--- src/rtl/sop_array_cfg.sv ---
`default_nettype none
// ============================================================================
// sop_array_cfg : run-time programmable AND-OR array, serial shadow config
// Rev 1.0
// ============================================================================
module sop_array_cfg #(
  parameter int NUM_IN    = 6,
  parameter int NUM_TERMS = 4,
  parameter int NUM_OUT   = 2
) (
  input  logic               clk,
  input  logic               rst_n,
  input  logic [NUM_IN-1:0]  in_data,
  input  logic               cfg_shift,
  input  logic               cfg_din,
  input  logic               cfg_commit,
  output logic               cfg_dout,
  output logic               cfg_ready,
  output logic               cfg_err,
  output logic               cfg_active,
  output logic [NUM_OUT-1:0] out_y
);

  localparam int TERM_W   = 2 * NUM_IN;
  localparam int OUT_W    = NUM_TERMS + 2;
  localparam int OUT_BASE = NUM_TERMS * TERM_W;
  localparam int CFG_BITS = OUT_BASE + NUM_OUT * OUT_W;
  localparam int CNT_W    = $clog2(CFG_BITS + 2);
  localparam logic [CNT_W-1:0] CNT_FULL = CNT_W'(CFG_BITS);

  typedef enum logic [1:0] {
    LD_EMPTY   = 2'd0,
    LD_PARTIAL = 2'd1,
    LD_READY   = 2'd2,
    LD_OVER    = 2'd3
  } load_state_e;

  logic [CFG_BITS-1:0]  shadow_q, shadow_d;
  logic [CFG_BITS-1:0]  active_q, active_d;
  logic [CNT_W-1:0]     cnt_q, cnt_d;
  logic                 cfg_active_q, cfg_active_d;
  logic                 cfg_err_q, cfg_err_d;
  logic [NUM_OUT-1:0]   y_q, y_d;

  load_state_e          load_state;
  logic [NUM_TERMS-1:0] term;
  logic [NUM_OUT-1:0]   sop;

  always_ff @(posedge clk or negedge rst_n) begin
    if (!rst_n) begin
      shadow_q     <= '0;
      active_q     <= '0;
      cnt_q        <= '0;
      cfg_active_q <= 1'b0;
      cfg_err_q    <= 1'b0;
      y_q          <= '0;
    end else begin
      shadow_q     <= shadow_d;
      active_q     <= active_d;
      cnt_q        <= cnt_d;
      cfg_active_q <= cfg_active_d;
      cfg_err_q    <= cfg_err_d;
      y_q          <= y_d;
    end
  end

  // Load state is a pure function of the shifted-bit count.
  always_comb begin
    load_state = LD_OVER;
    if (cnt_q == '0) begin
      load_state = LD_EMPTY;
    end else if (cnt_q < CNT_FULL) begin
      load_state = LD_PARTIAL;
    end else if (cnt_q == CNT_FULL) begin
      load_state = LD_READY;
    end
  end

  always_comb begin
    shadow_d     = shadow_q;
    active_d     = active_q;
    cnt_d        = cnt_q;
    cfg_active_d = cfg_active_q;
    cfg_err_d    = 1'b0;
    if (cfg_commit) begin
      // A shift coinciding with a commit is dropped and spoils the commit.
      cnt_d = '0;
      if (load_state == LD_READY && !cfg_shift) begin
        active_d     = shadow_q;
        cfg_active_d = 1'b1;
      end else begin
        cfg_err_d = 1'b1;
      end
    end else if (cfg_shift) begin
      shadow_d = {shadow_q[CFG_BITS-2:0], cfg_din};
      if (load_state != LD_OVER) begin
        cnt_d = cnt_q + CNT_W'(1);
      end
    end
  end

  for (genvar t = 0; t < NUM_TERMS; t++) begin : g_term
    logic [NUM_IN-1:0] en_true;
    logic [NUM_IN-1:0] en_comp;
    assign en_true = active_q[t*TERM_W +: NUM_IN];
    assign en_comp = active_q[t*TERM_W + NUM_IN +: NUM_IN];
    // Empty terms read 0; x & ~x makes a both-polarity term read 0 too.
    assign term[t] = (|(en_true | en_comp))
                   & (&(~en_true | in_data))
                   & (&(~en_comp | ~in_data));
  end

  for (genvar o = 0; o < NUM_OUT; o++) begin : g_out
    logic [NUM_TERMS-1:0] sel;
    logic                 is_reg;
    logic                 inv;
    assign sel      = active_q[OUT_BASE + o*OUT_W +: NUM_TERMS];
    assign is_reg   = active_q[OUT_BASE + o*OUT_W + NUM_TERMS];
    assign inv      = active_q[OUT_BASE + o*OUT_W + NUM_TERMS + 1];
    assign sop[o]   = (|(sel & term)) ^ inv;
    assign out_y[o] = is_reg ? y_q[o] : sop[o];
  end

  // The output flop tracks sop in both modes so a mode switch is never stale.
  assign y_d = sop;

  assign cfg_dout   = shadow_q[CFG_BITS-1];
  assign cfg_ready  = (load_state == LD_READY);
  assign cfg_err    = cfg_err_q;
  assign cfg_active = cfg_active_q;

endmodule
`default_nettype wire

--- config.mk ---
export PLATFORM = ihp-sg13g2
export DESIGN_NAME = sop_array_cfg
export DESIGN_NICKNAME = d
export VERILOG_FILES = /design/src/rtl/sop_array_cfg.sv
export SDC_FILE = /design/constraint.sdc
export NUM_CORES = 1
export LEC_CHECK = 0
export ABC_AREA = 1
export BUFFER_PORTS_ARGS = -buffer_cell sg13g2_buf_1
export CORE_MARGIN = 35
export CORE_UTILIZATION = 61
export DETAILED_ROUTE_END_ITERATION = 16
export GPL_ROUTABILITY_DRIVEN = 0
export PLACE_DENSITY = 0.86
export SYNTH_ARGS = -nofsm -noshare
export SYNTH_HDL_FRONTEND = slang
export SYNTH_SLANG_ARGS = --single-unit
--- constraint.sdc ---
create_clock -name clk -period 1.3 [get_ports clk]
set_input_delay 0.26 -clock clk [delete_from_list [all_inputs] [get_ports clk]]
set_output_delay 0.26 -clock clk [all_outputs]
set_load 0.01 [all_outputs]
==> results of run 1 <==
[registers in the layout, summed over array words and instances, names as in the netlist]
signal and count:
cfg_err 1, cfg_active 1, active_q 60, y_q 2, shadow_q 60, cnt_q 6
[cell usage after synthesis (all sizes together)]
cell    instances  area [um2]
nand2         186        1360
o21ai         137        1240
dfrbpq        130        6370
inv           102         561
nor2           49         359
buf            34         537
nor3           10        90.7
nand3           7        63.5
a21oi           5        45.4
a221oi          3        43.5
nand2b          3        27.2
nor2b           3        27.2
and2            1        9.07
nand4           1        10.9
nor4            1        10.9
[path summary, 6_finish.rpt]
check	to	slack, ns	cells past startpoint
max	active_q[44]	-0.50	22
min	cfg_err	0.05	3
max reg2reg	active_q[44]	-0.50	22
min reg2reg	cfg_active	0.28	1
max in group asynchronous	shadow_q[48]	0.78	3
min in group asynchronous	shadow_q[13]	0.14	2
[where the power goes]
part	internal (W)	switching (W)
combinational	0.000177	0.000378
clock	0.00183	0.00118
sequential	0.00592	0.000129
total	0.00793	0.00169
[cell families after synthesis]
logic type | share of synthesized area (%)
DFF | 59.2
and+or+nand+nor | 18.2
buffers and inverters | 10.2
AOI/OAI and AO/OA | 12.4
[cells in the final DEF, fill, tap and decap left out, types with 5 or more instances in the layout]
| cell type | count |
|---|---|
| sg13g2_nand2_1 | 154 |
| sg13g2_o21ai_1 | 137 |
| sg13g2_inv_1 | 101 |
| sg13g2_buf_1 | 101 |
| sg13g2_dfrbpq_1 | 97 |
| sg13g2_buf_4 | 37 |
| sg13g2_nor2_1 | 33 |
| sg13g2_dfrbpq_2 | 33 |
| sg13g2_nand2_2 | 32 |
| sg13g2_buf_8 | 23 |
| sg13g2_buf_2 | 20 |
| sg13g2_nor2_2 | 16 |
| sg13g2_nor3_2 | 8 |
| sg13g2_nand3_1 | 7 |
| sg13g2_a21oi_1 | 5 |
[layer usage]
layer	wire [um]	GRT usage, %	share of wire [%]	vias up
Metal1	-	-	-	2509
Metal5	21	0	0.10	-
Metal3	8360	9.51	41	262
Metal2	10600	16.0	51	2334
Metal4	1590	0.396	7.7	2
[per-stage QoR]
| stage | cells | utilization (%) | hold WS [ns] | total power, W | setup WS (ns) |
|---|---|---|---|---|---|
| 6_report | 822 | 73.6 | 0.0517 | 0.00962 | -0.499 |
| 5_1_grt | 822 | 73.6 | 0.0234 | 0.00993 | -0.580 |
| 4_1_cts | 797 | 71.7 | 0.0331 | 0.00959 | -0.405 |
| 3_5_place_dp | 732 | 64.8 | 0.274 | 0.00663 | -0.303 |
| 3_3_place_gp | 732 | 64.8 | 0.271 | 0.00658 | -0.202 |
| 2_1_floorplan | 672 | - | 0.262 | 0.00641 | 0.112 |
[worst max-delay path: stages (launching register included)]
cell             delay, ns
sg13g2_dfrbpq_2       0.21
sg13g2_buf_1          0.08
sg13g2_buf_1          0.07
sg13g2_buf_1          0.06
sg13g2_buf_1          0.06
sg13g2_buf_1          0.07
sg13g2_buf_1          0.07
sg13g2_buf_1          0.06
sg13g2_buf_1          0.07
sg13g2_buf_1          0.08
sg13g2_buf_1          0.07
sg13g2_buf_1          0.06
sg13g2_buf_1          0.06
sg13g2_buf_1          0.06
sg13g2_buf_1          0.08
sg13g2_buf_1          0.07
sg13g2_buf_1          0.06
sg13g2_buf_1          0.07
sg13g2_buf_1          0.06
sg13g2_buf_1          0.06
sg13g2_buf_2          0.08
sg13g2_nand2_2        0.05
sg13g2_o21ai_1        0.06
[repair_timing]
action	CTS	global route
hold endpoints to repair	1	0
gates resized for setup	62	42
endpoints found under the setup margin	4	15
setup buffers	13	25
hold buffers	1	0
pin swaps	22	19
[layout make-up]
class / count / area (um2) / area share [%]
sequential: 130 / 6430 / 51.3
clock buffer: 49 / 856 / 6.83
timing repair buffer: 133 / 1150 / 9.21
inverter: 102 / 561 / 4.47
clock inverter: 2 / 10.9 / 0.0869
multi-input combinational: 406 / 3520 / 28.1
==> metrics.sh, run 1 <==
WELL_TAP_COUNT=0
VIAS=5107
CLOCK_LATENCY_NS=0.43
CRITICAL_PATH_PEAK_FANOUT=3
ROUTED_WIRE_PER_STD_CELL_UM=25.0
CORE_REGION_AREA_UM2=17000
YS_FF_LATCH=130
FINAL.PERIOD_UTILIZATION_PCT=138
DRV_FANOUT=1
TRITONCTS='done'
CP-STARTPOINT='active_q[44]'
HP_START='cfg_shift'
POSTROUTEWIRELENGTH_UM=20600
PORTBUFFERS=16
ANTENNADIODECOUNT=0
IO-PIN-COUNT=17
CLOCK_TREE.HTREE_LEVEL_COUNT=5
TIGHTESTPINTRANSITION_NS=0.234
FINAL-MAX-SLEW-VIOLATION-COUNT=0
GLOBAL_ROUTE.OVERFLOW_TOTAL=0
PATH_CLASS='flop to flop'
DIE_WIDTH_UM=203
TIMING.HOLD.WORST.CLASS='input port to flop'
SETUP.WORST_PATH.START_CLASS='flop'
CRIT-REG2REG-LAUNCH='active_q[44]'
GRT_PASS1_VIAS=4893
CLK_ROOT_BUFFER_CELL='sg13g2_buf_4'
FINAL_CRITICAL_PATH_SETUP_SLACK_NS=-0.499
DR.PASS1.ITERS=5
TIMING.CLOCK.SKEW_NS=0.0102
RSZ0062_AT_GRT='yes'
GLOBAL_ROUTE.USAGE.TOTAL_PCT=6.30
LAYOUT-DRIVE-GT1-SHARE_PCT=21.0
CTS_MAX_PATH_BUFFERS=3
MAX_FREQ_MHz=556
MAPPEDNETLISTAREA_UM2=10800
CELLPOWERDENSITY_nW_PER_UM2=768
YOSYSWARNINGCOUNT=1
SETUP.WORST_PATH.END_CLASS='flop'
STATIC_LEAKAGE_POWER_nW=378
FLOW.AREA_GROWTH_FROM_SYNTHESIS_PCT=16.5
REQUIRED_TIME_WORST_ENDPOINT_NS=1.59
PLACED_AREA_UM2=11000
N_FILL_CELL=662
MAPPEDNETLISTNETS=683
GRT_PASS1_WL_UM=31200
NETLIST-CELL-TYPE-COUNT=20
DRV.MAX_CAP_VIOLATION_COUNT=0
DIE_AREA_UM2=41100
SYN_AVG_CELL_AREA_UM2=16.0
STATUS='finished with violations'
CLKSINKCOUNT=130
DRTANTENNAVIOLNETS=0
PLACE.DETAILED.HPWL_UM=12900
SETUP_TNS_NS=-1.37
RELSLEWSLACK_PCT=90.7
GRT_START_MAX_NET_PINS=17
GATE_COUNT_POST_SYNTH=672
LAYOUT.NETS=833
VDD_DROP_MAX_mV=8.68
CTS_BUFFERS=49
VIOLATED_CHECKS='max-fanout violations, negative setup slack'
YS_SEQ_AREA_SHARE_PCT=59.2
VIASPERCELL=6.21
FINALCRITICALPERIOD_NS=1.80
FLOORPLAN_DIE_HEIGHT_UM=203
INITIAL_CORE_UTIL_PCT=63.2
DRCVIOLATIONCOUNT=0
SETUP-VIOLATIONS-FINAL=3
GRT_ANTENNA_BEFORE_REPAIR=0
INITIALDRTVIOLATIONCOUNT=378
ROW_COUNT=34
FINISH.INSTANCE_AREA_UM2=12500
TIMING.FINAL.HOLD_VIOLATIONS=0
CLK_PIN_SLEW_NS=0.04
CRITICAL_PATH_ARRIVAL_NS=2.09
Power figures use the tool's default switching activity.
==> inputs of run 2 (changes only) <==
--- a/config.mk
+++ b/config.mk
@@ -7,7 +7,6 @@
 export LEC_CHECK = 0
 export ABC_AREA = 1
 export BUFFER_PORTS_ARGS = -buffer_cell sg13g2_buf_1
-export CORE_MARGIN = 35
 export CORE_UTILIZATION = 61
 export DETAILED_ROUTE_END_ITERATION = 16
 export GPL_ROUTABILITY_DRIVEN = 0
==> constraint.sdc (replaced) <==
create_clock -name clk -period 1.85 [get_ports clk]
set_input_delay 0.37 -clock clk [delete_from_list [all_inputs] [get_ports clk]]
set_output_delay 0.37 -clock clk [all_outputs]
set_load 0.01 [all_outputs]
==> run 2 against run 1 <==
Effect of this change:
- the flow finishes with violations (max-fanout violations)
- setup slack gained 0.51 ns
- count of clock-buffer cells in the layout is the same
- register-to-register slack improved by 0.89 ns
- final cell count down 5.1%
- combinational power shrank 34%
- largest power group unchanged
- highest routed layer unchanged
==> metrics.sh, run 2 (same netlist as run 1, synthesis figures left out) <==
VIASPERCELL=6.22  # was 6.21
DRCVIOLATIONCOUNT=0  # unchanged
VIOLATED_CHECKS='max-fanout violations'  # was max-fanout violations, negative setup slack
DRV_FANOUT=1  # unchanged
MOSTFREQUENTLAYOUTCELLS='sg13g2_nand2_1 (162), sg13g2_o21ai_1 (137), sg13g2_dfrbpq_1 (108)'  # was sg13g2_nand2_1 (154), sg13g2_o21ai_1 (137), sg13g2_inv_1 (101), sg13g2_buf_1 (101), sg13g2_dfrbpq_1 (97)
MAX_FREQ_MHz=543
INITIAL_CORE_UTIL_PCT=63.2  # unchanged
STATIC_LEAKAGE_POWER_nW=399  # was 378 nW
GRT_ANTENNA_BEFORE_REPAIR=0  # unchanged
STATUS='finished with violations'  # unchanged
CRITICAL_PATH_PEAK_FANOUT=3  # unchanged
LAYOUT.CELLS.MOST_COMMON='sg13g2_nand2_1'  # unchanged
VDD_DROP_MAX_mV=7.97  # was 8.68 mV
GRT_PASS1_VIAS=4633  # was 4893
FINAL-MAX-SLEW-VIOLATION-COUNT=0  # unchanged
INITIALDRTVIOLATIONCOUNT=331  # was 378
CLKSINKCOUNT=130  # unchanged
DR.PASS1.ITERS=5  # unchanged
POWER.TOTAL_W=0.00670  # was 0.00962 W
SETUP.WORST_PATH.START_CLASS='flop'  # unchanged
TIMING.HOLD.WORST.CLASS='input port to flop'  # unchanged
DRV.MAX_CAP_VIOLATION_COUNT=0  # unchanged
TRITONCTS='done'  # unchanged
ROUTED_WL_METAL4_UM=1070  # was 1590 um
CTS_BUFFERS=49  # unchanged
CP_SLOWEST_STAGE_DELAY_NS=0.20  # was 0.21 ns
FINALCRITICALPERIOD_NS=1.84
GRT_START_MAX_NET_PINS=17  # unchanged
CTS_MAX_PATH_BUFFERS=3  # unchanged
ROUTED_WIRE_PER_STD_CELL_UM=23.3  # was 25.0 um
CLK_ROOT_BUFFER_CELL='sg13g2_buf_4'  # unchanged
WL_METAL3_UM=7700  # was 8360 um
RSZ0062_AT_GRT='yes'  # unchanged
CP-ENDPOINT='out_y[0]'  # was active_q[44]
CORE_REGION_AREA_UM2=17000  # unchanged
CELLPOWERDENSITY_nW_PER_UM2=557  # was 768 nW/um2
WELL_TAP_COUNT=0  # unchanged
CP-STARTPOINT='active_q[35]'  # was active_q[44]
SETUP.WORST_PATH.END_CLASS='primary output'  # was flop
FLOW.AREA_GROWTH_FROM_SYNTHESIS_PCT=11.8  # was 16.5%
WIRELENGTH_METAL2_UM=9400  # was 10600 um
N_FILL_CELL=701  # was 662
TIMING.CLOCK.SKEW_NS=0.0129  # was 0.0102 ns
PLACE.DETAILED.HPWL_UM=12500  # was 12900 um
CRITICAL_PATH_ARRIVAL_NS=1.47  # was 2.09 ns
FINAL.HOLD.WORST_SLACK_NS=0.120  # was 0.0517 ns
ANTENNADIODECOUNT=0  # unchanged
CLK_PIN_SLEW_NS=0.04  # about the same
CPMAXSTAGEDELAYCELL='sg13g2_dfrbpq_1'  # was sg13g2_dfrbpq_2
R2R-END='active_q[24]'  # was active_q[44]
TOP_REGS='active_q x60, shadow_q x60, cnt_q x6'  # unchanged
GLOBAL_ROUTE.USAGE.TOTAL_PCT=8.50  # was 6.30%
CRITICAL_PATH.MOST_COMMON_CELL='sg13g2_nand2_2'  # was sg13g2_buf_1
PATH_CELLS='nand2_1, o21ai_1, nor2_1, nand2_2, nor3_2, nor2_2, nand2_1, nand2_2, nand2_2, nand2_2, nand2_2, buf_2'  # was buf_1, buf_1, buf_1, buf_1, buf_1, buf_1, buf_1, buf_1, buf_1, buf_1, buf_1, buf_1, buf_1, buf_1, buf_1, buf_1, buf_1, buf_1, buf_1, buf_2, nand2_2, o21ai_1
REGTOREGSETUPSLACK_NS=0.39  # was -0.50 ns
TIGHTESTPINTRANSITION_NS=0.344  # was 0.234 ns
RELSLEWSLACK_PCT=86.3  # was 90.7%
DIE_AREA_UM2=28100  # was 41100 um2
IO-PIN-COUNT=17  # unchanged
LAYOUT-DRIVE-GT1-SHARE_PCT=17.1  # was 21.0%
ROW_COUNT=34  # unchanged
SETUP-VIOLATIONS-FINAL=0  # was 3
TIMING.FINAL.HOLD_VIOLATIONS=0  # unchanged
CLOCK_LATENCY_NS=0.43  # about the same
PORTBUFFERS=16  # unchanged
FINAL.PERIOD_UTILIZATION_PCT=99.5
GLOBAL_ROUTE.OVERFLOW_TOTAL=0  # unchanged
VIAS=4852  # was 5107
LAYOUT.NETS=791  # was 833
POSTROUTEWIRELENGTH_UM=18200  # was 20600 um
DRTANTENNAVIOLNETS=0  # unchanged
PATH_CLASS='flop to primary output'  # was flop to flop
REQUIRED_TIME_WORST_ENDPOINT_NS=1.48  # was 1.59 ns
CRIT-REG2REG-LAUNCH='cnt_q[2]'  # was active_q[44]
FLOORPLAN_DIE_HEIGHT_UM=168  # was 203 um
CLOCK_TREE.HTREE_LEVEL_COUNT=5  # unchanged
GRT_PASS1_WL_UM=28300  # was 31200 um
WORST_R2R_PATH_DEPTH=6  # was 22
DIE_WIDTH_UM=168  # was 203 um
==> run 2: metal layers <==
layer | share of wire [%] | GRT usage [%] | vias to the layer above
Metal5 | 0.044 | 0 | -
Metal4 | 5.9 | 0.129 | 2
Metal3 | 42 | 12.9 | 197
Metal2 | 52 | 22.0 | 2228
Metal1 | - | - | 2425
==> run 2: area by class of cell <==
type / instances / area [um2] / area share, %
Clock buffer: 49 / 856 / 7.12
Timing Repair Buffer: 91 / 697 / 5.79
Sequential cell: 130 / 6410 / 53.3
Inverter: 102 / 561 / 4.66
Multi-Input combinational cell: 406 / 3490 / 29.1
Clock inverter: 2 / 10.9 / 0.0905
==> run 2: worst min path at each step <==
stage,from,to,slack (ns),depth (start not counted)
floorplan,cnt_q[5],cnt_q[5],0.26,2
global placement,cfg_active,cfg_active,0.27,1
detailed placement,shadow_q[19],shadow_q[19],0.28,2
CTS,cfg_din,shadow_q[0],0.10,3
global route,cfg_din,shadow_q[0],0.09,3
finish,cfg_din,shadow_q[0],0.12,3
==> run 2: per-stage QoR <==
| step | cells | instance area, um2 | worst slack (ns) | util [%] | TNS, ns |
|---|---|---|---|---|---|
| final | 780 | 12000 | 0.00958 | 70.6 | 0 |
| after global routing | 780 | 12000 | -0.0989 | 70.6 | -0.195 |
| after CTS | 773 | 11700 | -0.00398 | 68.9 | -0.00398 |
| after detailed placement | 722 | 10900 | 0.0673 | 63.7 | 0 |
| after global placement | 722 | 10900 | 0.118 | 63.7 | 0 |
| after floorplan | 672 | 10800 | 0.442 | - | 0 |
==> run 2: timing repair <==
action,4_1_cts,5_1_grt
gates resized for setup,10,61
setup endpoints to repair,2,2
hold buffers,0,0
pin swaps,3,26
setup buffers,0,7
gates cloned,0,0
==> run 2: critical path, delay by kind of cell (launching register included) <==
family / cells / cell delay, ns
buf+inv: 1 / 0.08
flops: 1 / 0.20
simple gates: 10 / 0.70
compound gates: 1 / 0.06
==> run 2: where the power goes <==
part | internal [W] | total, W | switching (W)
logic | 0.000110 | 0.000367 | 0.000257
clock network | 0.00129 | 0.00209 | 0.000800
registers | 0.00416 | 0.00425 | 0.0000876
==> inputs of run 3 (changes only) <==
--- a/config.mk
+++ b/config.mk
@@ -7,10 +7,12 @@
 export LEC_CHECK = 0
 export ABC_AREA = 1
 export BUFFER_PORTS_ARGS = -buffer_cell sg13g2_buf_1
-export CORE_UTILIZATION = 61
+export CORE_UTILIZATION = 62
+export CTS_BUF_LIST = sg13g2_buf_8
 export DETAILED_ROUTE_END_ITERATION = 16
 export GPL_ROUTABILITY_DRIVEN = 0
-export PLACE_DENSITY = 0.86
+export PLACE_DENSITY = 0.87
+export SKIP_LAST_GASP = 1
 export SYNTH_ARGS = -nofsm -noshare
 export SYNTH_HDL_FRONTEND = slang
 export SYNTH_SLANG_ARGS = --single-unit
==> run 3 against run 2 <==
Effect of this change:
- the run still ends with max-fanout violations unresolved
- critical path depth grew 1
- largest cell class unchanged
- highest routed layer unchanged
- fmax grew 3.9%
- total power grew 12%
- sequential share of layout area shrank 0.78 points
- setup slack gained 0.068 ns
- non-clock buffer count shrank 1
- register-to-register slack gained 0.06 ns
- clock skew shrank 0.0067 ns
- global-route usage grew 0.59 points
- sequential cell count is the same
==> metrics.sh, run 3 (same netlist as run 1, synthesis figures left out) <==
STATUS='finished with violations'  # unchanged
VIOLATED_CHECKS='max-fanout violations'  # unchanged
CTS_MAX_PATH_BUFFERS=3  # unchanged
INITIAL_CORE_UTIL_PCT=63.9  # was 63.2%
CORE_REGION_AREA_UM2=16800  # was 17000 um2
FLOORPLAN_DIE_HEIGHT_UM=167  # was 168 um
SETUP.WORST_PATH.END_CLASS='primary output'  # unchanged
DIE_AREA_UM2=27800  # was 28100 um2
CELLPOWERDENSITY_nW_PER_UM2=616  # was 557 nW/um2
ROW_COUNT=34  # unchanged
ROUTED_WL_METAL4_UM=1260  # was 1070 um
GLOBAL_ROUTE.OVERFLOW_TOTAL=0  # unchanged
FLOW.AREA_GROWTH_FROM_SYNTHESIS_PCT=12.9  # was 11.8%
POWER_REPORT.INTERNAL_TOTAL_W=0.00622  # was 0.00556 W
WELL_TAP_COUNT=0  # unchanged
TIMING.HOLD.WORST.CLASS='input port to flop'  # unchanged
LAYOUT.NETS=790  # was 791
PLACE.DETAILED.HPWL_UM=12600  # was 12500 um
CLK_PIN_SLEW_NS=0.02  # was 0.04 ns
PORTBUFFERS=16  # unchanged
DRCVIOLATIONCOUNT=0  # unchanged
TOP_REGS='active_q x60, shadow_q x60, cnt_q x6'  # unchanged
GRT_PASS1_VIAS=4720  # was 4633
DRTANTENNAVIOLNETS=0  # unchanged
FINAL-MAX-SLEW-VIOLATION-COUNT=0  # unchanged
TIMING.CLOCK.SKEW_NS=0.00626  # was 0.0129 ns
INITIALDRTVIOLATIONCOUNT=382  # was 331
TRITONCTS='done'  # unchanged
CLKPWRFRAC_PCT=38.2  # was 31.1%
REQUIRED_TIME_WORST_ENDPOINT_NS=1.48  # about the same
MAX_FREQ_MHz=564  # was 543 MHz
POSTCTSSETUPBUFFERS=0  # unchanged
SETUP-VIOLATIONS-FINAL=0  # unchanged
FINALCRITICALPERIOD_NS=1.77  # was 1.84 ns
PRE_CTS_SLACK_NS=0.0722  # was 0.0673 ns
COMB_POWER_SHARE_PCT=4.8  # was 5.5%
SETUP.WORST_PATH.START_CLASS='flop'  # unchanged
CLKSINKCOUNT=130  # unchanged
SWITCHINGPOWER_W=0.00126  # was 0.00114 W
POWER.TOTAL_W=0.00748  # was 0.00670 W
VIAS=4781  # was 4852
IO-PIN-COUNT=17  # unchanged
MOSTFREQUENTLAYOUTCELLS='sg13g2_nand2_1 (180), sg13g2_o21ai_1 (137), sg13g2_dfrbpq_1 (127)'  # was sg13g2_nand2_1 (162), sg13g2_o21ai_1 (137), sg13g2_dfrbpq_1 (108)
NUMPLACEDINSTANCES=728  # was 722
N_FILL_CELL=670  # was 701
RELSLEWSLACK_PCT=89.9  # was 86.3%
POSTROUTEWIRELENGTH_UM=18400  # was 18200 um
GRT_START_MAX_NET_PINS=17  # unchanged
CLOCK_LATENCY_NS=0.29  # was 0.43 ns
CTSHOLDBUFFERS=0  # unchanged
DRV_FANOUT=1  # unchanged
P_SW_SHARE_PCT=16.9  # was 17.1%
RSZ0062_AT_GRT='yes'  # unchanged
GRT_ANTENNA_BEFORE_REPAIR=0  # unchanged
STATIC_LEAKAGE_POWER_nW=390  # was 399 nW
DR.PASS1.ITERS=4  # was 5
FINALCOREUTILIZATION_PCT=72.1  # was 70.6%
SEQ_POWER_SHARE_PCT=57.0  # was 63.4%
TIGHTESTPINTRANSITION_NS=0.254  # was 0.344 ns
FINAL.PERIOD_UTILIZATION_PCT=95.8  # was 99.5%
FINAL_CRITICAL_PATH_SETUP_SLACK_NS=0.0779  # was 0.00958 ns
PATH_CLASS='flop to primary output'  # unchanged
ANTENNADIODECOUNT=0  # unchanged
WL_METAL3_UM=7510  # was 7700 um
CTS_BUFFERS=49  # unchanged
CLOCK_TREE.HTREE_LEVEL_COUNT=5  # unchanged
VDD_DROP_MAX_mV=4.75  # was 7.97 mV
GRT_PASS1_WL_UM=29900  # was 28300 um
MAXUSEDROUTINGLAYER='Metal5'  # unchanged
FINAL-INSTANCE-COUNT-EXCL-FILL=779  # was 780
WIRELENGTH_METAL2_UM=9580  # was 9400 um
CRITICAL_PATH_ARRIVAL_NS=1.40  # was 1.47 ns
ROUTED_WIRE_PER_STD_CELL_UM=23.6  # was 23.3 um
SETUP_TNS_NS=0  # unchanged
LAYOUT.CELLS.MOST_COMMON='sg13g2_nand2_1'  # unchanged
CRITICAL_PATH_PEAK_FANOUT=3  # unchanged
TIMING.FINAL.HOLD_VIOLATIONS=0  # unchanged
VIASPERCELL=6.14  # was 6.22
GLOBAL_ROUTE.USAGE.TOTAL_PCT=9.08  # was 8.50%
LAYOUT-DRIVE-GT1-SHARE_PCT=10.5  # was 17.1%
CLK_ROOT_BUFFER_CELL='sg13g2_buf_8'  # was sg13g2_buf_4
DRV.MAX_CAP_VIOLATION_COUNT=0  # unchanged
DIE_WIDTH_UM=167  # was 168 um
## run 3: timing repair
action | 4_1_cts | 5_1_grt
hold endpoints to repair | 0 | 0
setup endpoints to repair | 0 | 2
gates resized for setup | 0 | 28
## run 3: layout make-up
type / count / area [um2] / area share [%]
Multi-Input combinational cell: 406 / 3370 / 27.7
Timing Repair Buffer: 90 / 671 / 5.53
Clock buffer: 49 / 1160 / 9.52
Clock inverter: 2 / 10.9 / 0.0897
Inverter: 102 / 561 / 4.62
Sequential cell: 130 / 6370 / 52.5
## run 3: power by group through the flow
stage          clock, W  combinational (W)  sequential, W
2_1_floorplan         0           0.000238        0.00426
3_3_place_gp          0           0.000331        0.00428
3_5_place_dp          0           0.000346        0.00429
4_1_cts         0.00286           0.000358        0.00426
5_1_grt         0.00300           0.000417        0.00427
6_report        0.00286           0.000362        0.00426
## run 3: path summary, 6_finish.rpt
path | from | to | slack, ns | cells past startpoint
setup / recovery | active_q[3] | out_y[0] | 0.08 | 13
hold / removal | cfg_din | shadow_q[0] | 0.25 | 3
setup reg to reg | cnt_q[2] | active_q[6] | 0.45 | 7
hold reg to reg | cnt_q[5] | cnt_q[5] | 0.28 | 2
max in group asynchronous | rst_n | cnt_q[4] | 0.89 | 3
min in group asynchronous | rst_n | shadow_q[0] | 0.42 | 1
## run 3: stage by stage
| step | hold WS [ns] | instance area (um2) |
|---|---|---|
| 2_1_floorplan | 0.262 | 10800 |
| 3_3_place_gp | 0.271 | 10900 |
| 3_5_place_dp | 0.276 | 10900 |
| 4_1_cts | 0.242 | 12000 |
| 5_1_grt | 0.277 | 12100 |
| 6_report | 0.254 | 12100 |
## run 3: layer usage
metal   vias up  global-route usage (%)
Metal5        -                       0
Metal4        2                   0.228
Metal1     2434                       -
Metal3      217                    13.2
Metal2     2128                    24.3
## run 3: critical path, stage by stage, from the launching register on
cell and delay (ns):
sg13g2_dfrbpq_1 0.19, sg13g2_nor2_1 0.10, sg13g2_nand2_1 0.07, sg13g2_nor2b_1 0.08, sg13g2_nand2_1 0.06, sg13g2_nand2_1 0.09, sg13g2_nor3_1 0.06, sg13g2_nor2_1 0.09
sg13g2_nand2_1 0.08, sg13g2_nand2_1 0.05, sg13g2_nand2_2 0.05, sg13g2_nand2_1 0.04, sg13g2_nand2_1 0.04, sg13g2_buf_1 0.10
